### src/rtl/apb3_cmd_master.sv
// -----------------------------------------------------------------------------
// apb3_cmd_master
//
// APB3 initiator that accepts single-beat commands on a valid/ready command
// channel, runs one APB3 SETUP/ACCESS transfer per command, and returns the
// result on a valid/ready response channel. An ACCESS-phase wait-state
// counter aborts transfers to a slave that never raises PREADY.
//
// Ports
//   PCLK, PRESETN          clock, asynchronous active-low reset
//   CMD_VALID/CMD_READY    command handshake
//   CMD_ADDR/WRITE/WDATA   command payload
//   RSP_VALID/RSP_READY    response handshake
//   RSP_RDATA              read data (0 for writes and timeouts)
//   RSP_SLVERR             captured PSLVERR, forced 1 on timeout
//   RSP_TIMEOUT            transfer aborted by the wait-state timeout
//   PADDR/PSEL/PENABLE/PWRITE/PWDATA   APB master outputs
//   PRDATA/PREADY/PSLVERR  APB slave returns
//   BUSY                   high whenever the FSM is not IDLE
//
// TIMEOUT_CYCLES = 0 disables the timeout; otherwise it must fit in
// TIMEOUT_WIDTH bits.
// -----------------------------------------------------------------------------
module apb3_cmd_master #(
  parameter int ADDR_WIDTH     = 32,
  parameter int DATA_WIDTH     = 32,
  parameter int TIMEOUT_CYCLES = 255,
  parameter int TIMEOUT_WIDTH  = 8
) (
  input  logic                  PCLK,
  input  logic                  PRESETN,
  input  logic                  CMD_VALID,
  output logic                  CMD_READY,
  input  logic [ADDR_WIDTH-1:0] CMD_ADDR,
  input  logic                  CMD_WRITE,
  input  logic [DATA_WIDTH-1:0] CMD_WDATA,
  output logic                  RSP_VALID,
  input  logic                  RSP_READY,
  output logic [DATA_WIDTH-1:0] RSP_RDATA,
  output logic                  RSP_SLVERR,
  output logic                  RSP_TIMEOUT,
  output logic [ADDR_WIDTH-1:0] PADDR,
  output logic                  PSEL,
  output logic                  PENABLE,
  output logic                  PWRITE,
  output logic [DATA_WIDTH-1:0] PWDATA,
  input  logic [DATA_WIDTH-1:0] PRDATA,
  input  logic                  PREADY,
  input  logic                  PSLVERR,
  output logic                  BUSY
);

  typedef enum logic [1:0] {
    IDLE   = 2'd0,
    SETUP  = 2'd1,
    ACCESS = 2'd2,
    RESP   = 2'd3
  } state_t;

  // Counter value on the last permitted wait-state cycle. When the timeout
  // is disabled this wraps to all-ones, but it is never consulted.
  localparam logic [TIMEOUT_WIDTH-1:0] WAIT_LAST = TIMEOUT_WIDTH'(TIMEOUT_CYCLES - 1);
  localparam logic [TIMEOUT_WIDTH-1:0] WAIT_MAX  = '1;

  state_t                   state;
  state_t                   state_next;
  logic [TIMEOUT_WIDTH-1:0] wait_cnt;
  logic                     timeout_hit;

  assign timeout_hit = (TIMEOUT_CYCLES != 0) && (wait_cnt == WAIT_LAST);

  // ---------------------------------------------------------------------------
  // State register
  // ---------------------------------------------------------------------------
  // NOTE: sequential state uses non-blocking assignments so every flop
  // samples pre-edge values regardless of block ordering.
  always_ff @(posedge PCLK or negedge PRESETN) begin
    if (!PRESETN) state <= IDLE;
    else          state <= state_next;
  end

  // ---------------------------------------------------------------------------
  // Next-state logic. PREADY is tested before the timeout so a slave that
  // answers on the final permitted cycle still completes normally.
  // ---------------------------------------------------------------------------
  // NOTE: state_next is defaulted before the case so no path leaves it
  // unassigned, which would otherwise infer a latch.
  always_comb begin
    state_next = state;
    case (state)
      IDLE:    if (CMD_VALID) state_next = SETUP;
      SETUP:   state_next = ACCESS;
      ACCESS:  if (PREADY || timeout_hit) state_next = RESP;
      RESP:    if (RSP_READY) state_next = IDLE;
      default: state_next = IDLE;
    endcase
  end

  // ---------------------------------------------------------------------------
  // Control outputs decode from the registered state only, so nothing on the
  // command or APB inputs can reach an output combinationally.
  // ---------------------------------------------------------------------------
  assign CMD_READY = (state == IDLE);
  assign PSEL      = (state == SETUP) || (state == ACCESS);
  assign PENABLE   = (state == ACCESS);
  assign RSP_VALID = (state == RESP);
  assign BUSY      = (state != IDLE);

  // ---------------------------------------------------------------------------
  // Datapath: command latch, wait-state counter, response capture.
  // The APB payload is only written in IDLE, so it cannot move while PSEL is
  // high, and it stays put after the transfer until the next accept.
  // Response fields are only written in ACCESS and therefore survive the
  // response handshake.
  // ---------------------------------------------------------------------------
  // NOTE: every datapath register is reset here; these are plain flops, not
  // a memory array, so the reset costs nothing and gives defined outputs.
  always_ff @(posedge PCLK or negedge PRESETN) begin
    if (!PRESETN) begin
      PADDR       <= '0;
      PWRITE      <= 1'b0;
      PWDATA      <= '0;
      wait_cnt    <= '0;
      RSP_RDATA   <= '0;
      RSP_SLVERR  <= 1'b0;
      RSP_TIMEOUT <= 1'b0;
    end else begin
      case (state)
        IDLE: begin
          if (CMD_VALID) begin
            PADDR    <= CMD_ADDR;
            PWRITE   <= CMD_WRITE;
            PWDATA   <= CMD_WDATA;
            wait_cnt <= '0;
          end
        end
        ACCESS: begin
          if (PREADY) begin
            RSP_RDATA   <= PWRITE ? '0 : PRDATA;
            RSP_SLVERR  <= PSLVERR;
            RSP_TIMEOUT <= 1'b0;
          end else if (timeout_hit) begin
            RSP_RDATA   <= '0;
            RSP_SLVERR  <= 1'b1;
            RSP_TIMEOUT <= 1'b1;
          end else if (wait_cnt != WAIT_MAX) begin
            // Saturate rather than wrap so a disabled timeout never
            // rolls the counter over.
            wait_cnt <= wait_cnt + 1'b1;
          end
        end
        default: ;
      endcase
    end
  end

endmodule
### config.mk
export PLATFORM = asap7
export DESIGN_NAME = apb3_cmd_master
export DESIGN_NICKNAME = d
export VERILOG_FILES = /design/src/rtl/apb3_cmd_master.sv
export SDC_FILE = /design/constraint.sdc
export NUM_CORES = 1
export LEC_CHECK = 0
export ABC_AREA = 1
export BUFFER_PORTS_ARGS = -buffer_cell BUFx2_ASAP7_75t_R
export CORE_MARGIN = 1
export CORE_UTILIZATION = 47
export CORNER = TC
export DETAILED_ROUTE_END_ITERATION = 8
export GPL_TIMING_DRIVEN = 0
export MAX_ROUTING_LAYER = M5
export PLACE_DENSITY = 0.83
export SLEW_MARGIN = 0
export SYNTH_ARGS = -nofsm -noshare
export SYNTH_HDL_FRONTEND = slang
export SYNTH_SLANG_ARGS = --single-unit
### constraint.sdc
# times in ps, capacitances in fF
create_clock -name PCLK -period 240 [get_ports PCLK]
set_input_delay 12 -clock PCLK [delete_from_list [all_inputs] [get_ports PCLK]]
set_output_delay 12 -clock PCLK [all_outputs]
set_load 0.5 [all_outputs]
* Word level (Yosys, flattened, before mapping)
Index checks and enable logic that the tools add are counted.
** Operators by class
- Order comparisons :: 0
- Shifts and indexed selects :: 0
- Bitwise logic cells :: 0
- Multipliers :: 0
- Reductions and logical operators :: 10
- Eq/ne operators :: 11
- Mux-type cells :: 15
- $add $sub $neg :: 1
- Div/mod/pow operators :: 0
** Operator list (number)
- 32-bit 2-to-1 mux :: 3
- 8-bit 2-to-1 mux :: 4
- 8-bit one-hot mux with 2 select lines :: 1
- 8-bit by 1-bit adder with 8-bit output (second input constant) :: 1
- 8-bit equality test (second input constant) :: 1
- 8-bit inequality test (second input constant) :: 1
- 2-bit one-hot mux with 4 select lines :: 1
- 2-bit 2-to-1 mux :: 3
- 2-bit by 1-bit inequality test with 1-bit output (second input constant) :: 3
- 2-bit inequality test (second input constant) :: 3
- 2-bit nonzero test :: 3
- 5-bit AND reduction :: 1
- 2-bit equality test (second input constant) :: 2
- 2-bit AND reduction :: 2
- 1-bit 2-to-1 mux :: 3
- 3-bit AND reduction :: 1
- 2-bit by 1-bit equality test with 1-bit output (second input constant) :: 1
- 2-bit logical NOT :: 1
- 1-bit logical OR :: 2
** Word-level totals
- Input port bits :: 103
- Output and inout bits :: 104
- Bits in read-only memories :: 0
- Bits in latches :: 0
- Memories kept :: 0
- Memory bits (writable) :: 0
- Register bits :: 109
- Logic and storage cells :: 45

* Longest topological paths before layout
- Depth after elaboration :: 5
- Gate-level depth with buffers :: 9
- Depth with buffers taken out :: 7

* Worst setup path before layout
No wires, ideal clock.
- Path type :: reg-to-reg
- From :: register state[1]
- To :: register RSP_RDATA[10]
- Clock period less this slack :: 250.2 ps
- Arrival time :: 223.2 ps
- Buffers on the path :: 1
- Stages on the path, launching flop included :: 8
- Library setup time :: 26.9 ps
- Data required time :: 213.1 ps
- Slack :: -10.2 ps
- Cell sequence :: DFFASRHQNx1 > INVx1 > NAND2x2 > INVx4 > NAND2x2 > INVx2 > BUFx6f > OAI21x1
** Between the ends
- Word-level cells in the longest chain between the ends :: 2
** RTL lines
- from (decl) :: RTL line 65 : state_t state;
- from (signal assigned) :: RTL line 79 : else state <= state_next;
- 2-bit equality test
- named net PENABLE :: RTL line 44 : output logic PENABLE,
- 2-bit AND reduction (no line)
- to (signal assigned) :: RTL line 139 : RSP_RDATA <= PWRITE ? '0 : PRDATA;
- to (decl) :: RTL line 39 : output logic [DATA_WIDTH-1:0] RSP_RDATA,
The timed path passes the listed nets, and every way through them passes these cells.
A chain may end at the register's enable or synchronous reset.

* Final worst setup path
- From :: register state[0]
- To :: register PWDATA[22]
** Between the ends
- Word-level cells in the longest chain between the ends :: 2
** RTL lines
- 2-bit logical NOT :: RTL line 128 : case (state)
- 2-bit AND reduction (no line)
- to (signal assigned) :: RTL line 122 : PWDATA <= '0;
- to (signal assigned) :: RTL line 133 : PWDATA <= CMD_WDATA;
- to (decl) :: RTL line 46 : output logic [DATA_WIDTH-1:0] PWDATA,
Every way passes these cells.

==> flow_summary.ini <==
[power_and_ir_drop]
power.density_nw_per_um2 = 22900
max-vdd-ir-drop_mv = 7.54
leakagePower_nw = 99.2

[finish]
finish.instance_area_um2 = 130
fill_cells = 555
areaGrowthSynthToFinish_pct = 68.6
diodes = 0
drive_above_1_share = 0.506
num-nets-final = 1300

[routing]
drt-total-wl_mm = 2.67
drtIter0Drc = 272
remaining_drc_errors = 0
num_vias = 8024
first_pass_iters = 4
wl_per_cell_um = 2.06
ant_nets = 0
vias_per_cell = 6.19

[clocking]
insertion_delay_ps = 67
clockBufferDepth = 2
path_clk_slew_ps = 31
cts_buffers = 9
cts_max_level = 3
cts_tree = built
clockRootBuffer = BUFx4
clock_sinks = 109

[sta]
drv_slew = 0
setup_violations = 35
hold_viol = 0
max_freq_mhz = 4030
hold_ws_ps = 4.37
fin_crit_ps = 248
grt_setup_unrepaired = yes
slew_headroom = 0.615
fin_ws_ps = -7.84
finalClockSkew_ps = 4.96
finalCritPeriodShare = 1.03
tightest_slew_ps = 123

[synth]
ys_warn_count = 1
yosysMostFrequentCell = INVx1
synthFlopType = DFFASRHQNx1
synth_top_area_cell = DFFASRHQNx1
netlist_top_cells_area = DFFASRHQNx1 54%, NOR2x1 9.0%, INVx1 8.3%, AO21x1 7.7%, OAI21x1 6.7%
syn_avg_cell_area_um2 = 0.139
synth_cells = 556
synth_cell_types = 23
yosys.area.top_type_share = 0.536
async_flop_share = 1.00
synth_seq_cells = 109
synth_top_cells_by_count = 147 x INVx1, 109 x DFFASRHQNx1, 79 x NOR2x1
ys_seq_area_frac = 0.536
syn_area_um2 = 77.1

[min_path]
min_path_cells = 6
hold_class = primary input to flip-flop
min-delay-start = PRDATA[7]

[grt]
grt_pass1_wl_mm = 3.45
grt.overflow.total = 0
grt_util_all_layers = 0.163
grt_pass1_vias = 6899
grt_max_degree = 43

[critical_path]
cp_cell_sequence = BUFx6f, NAND2x2, NOR2x2, BUFx6f, BUFx12f, NOR2x1, AO21x1
crit_top_cell = BUFx6f
start_kind = flip-flop
worstPathMaxFanout = 10
critical_path_class = flip-flop to flip-flop
required_ps = 291
crit_arrival_ps = 298
reg2reg_depth = 7
slowest_stage = DFFASRHQNx1
worstSetupStartpoint = state[0]$_DFFE_PN0P_
end_kind = flip-flop
reg2reg_slack_ps = -8
max_stage_delay_ps = 64
reg2reg_from = state[0]$_DFFE_PN0P_

[place]
dpl_cell_area_um2 = 101
gp_congestion = 0.638
portBuffers = 206
dp_hpwl_mm = 1.32

[die]
core-area_um2 = 162
die_y_um = 14.8
ios = 207
start_util = 0.477
rows = 47
die_w_um = 14.8
dieArea_um2 = 219

[status]
violations = negative setup slack
status = finished with violations

[job]
cap_violations = 0
-- sequential cells by signal, indices dropped and copies added (netlist names) --
signal and cells:
RSP_TIMEOUT 1, PADDR 32, wait_cnt 8, RSP_RDATA 32, state 2, PWRITE 1
RSP_SLVERR 1, PWDATA 32
-- what timing repair did --
action,CTS,global route
endpoints found under the setup margin,105,104
gates resized for setup,39,57
pin swaps,8,17
hold endpoints to repair,126,66
setup buffers,19,20
gates cloned,4,4
hold buffers,202,66
-- area by class of cell --
type	instances	area, µm²	share of cell area
flip-flops and latches	109	41.3	0.318
repair buffers	523	40.7	0.313
multi-input cells	265	27.5	0.212
inverters	152	6.93	0.0533
tie cells	109	4.77	0.0367
plain buffers	28	3.99	0.0307
well taps	94	2.74	0.0211
clock buffers	13	1.55	0.0119
clock inverters	3	0.510	0.00393
-- worst paths after layout --
| kind | to |
|---|---|
| worst max-delay path | PWDATA[22]$_DFFE_PN0P_ |
| min in group asynchronous | wait_cnt[5]$_DFFE_PN0P_ |
| worst min register to register | RSP_RDATA[1]$_DFFE_PN0P_ |
| worst min-delay path | RSP_RDATA[7]$_DFFE_PN0P_ |
| max in group asynchronous | wait_cnt[0]$_DFFE_PN0P_ |
| worst max register to register | PWDATA[22]$_DFFE_PN0P_ |
-- critical path, delay by kind of cell (launching register included) --
| family | cells | cell delay (ps) |
|---|---|---|
| AO/OA/AOI/OAI | 1 | 23 |
| buffers and inverters | 3 | 84 |
| flip-flops | 1 | 64 |
| AND/OR/NAND/NOR | 3 | 53 |
-- power by group --
group | switching (W) | internal (W) | leakage, nW
sequential | 0.000229 | 0.000867 | 18.2
clock | 0.000186 | 0.000125 | 2.30
combinational | 0.000717 | 0.000851 | 78.8
total | 0.00113 | 0.00184 | 99.2
-- per-layer routing --
metal	track usage	vias up	wire [µm]
M1	-	2856	-
M2	0.260	4114	753
M3	0.268	916	1350
M4	0.0498	138	435
M5	0.0350	0	137
M6	-	0	0
M7	-	-	0
-- logic make-up (layout without fill, tap and decap cells) --
family / count (synthesis) / count (layout) / synth area share
buf+inv: 181 / 719 / 0.122
simple gates: 145 / 145 / 0.184
compound gates: 118 / 118 / 0.153
flops: 109 / 109 / 0.536
xor+xnor: 2 / 2 / 0.00416
other cells: 1 / 109 / 0.000567
-- layout by cell type (no fill, tap or decap), types with 6 or more instances in the layout --
cell type and n:
OAI21x1 44, NAND2x2 6, BUFx12f 8, TIEHIx1 109
BUFx6f 21, INVx1 143, BUFx3 43, NOR2x1 61
NOR2x2 19, NAND3x1 7, BUFx2 476, DFFASRHQNx1 109
BUFx4 9, OR4x1 32, NAND2x1 11, AO21x1 68
-- through the flow --
| stage | total power, W | std cells | worst slack [ps] | setup TNS (ps) | util |
|---|---|---|---|---|---|
| 6_report | 0.00298 | 1296 | -7.84 | -51.0 | 0.804 |
| 5_1_grt | 0.00306 | 1296 | -15.6 | -531 | 0.804 |
| 4_1_cts | 0.00272 | 1206 | -9.51 | -35.1 | 0.745 |
| 3_5_place_dp | 0.00225 | 966 | -26.5 | -1784 | 0.622 |
| 3_3_place_gp | 0.00223 | 964 | -25.5 | -1668 | 0.616 |
| 2_1_floorplan | 0.00182 | 664 | -6.87 | -206 | - |
(Power assumes the default switching activity.)
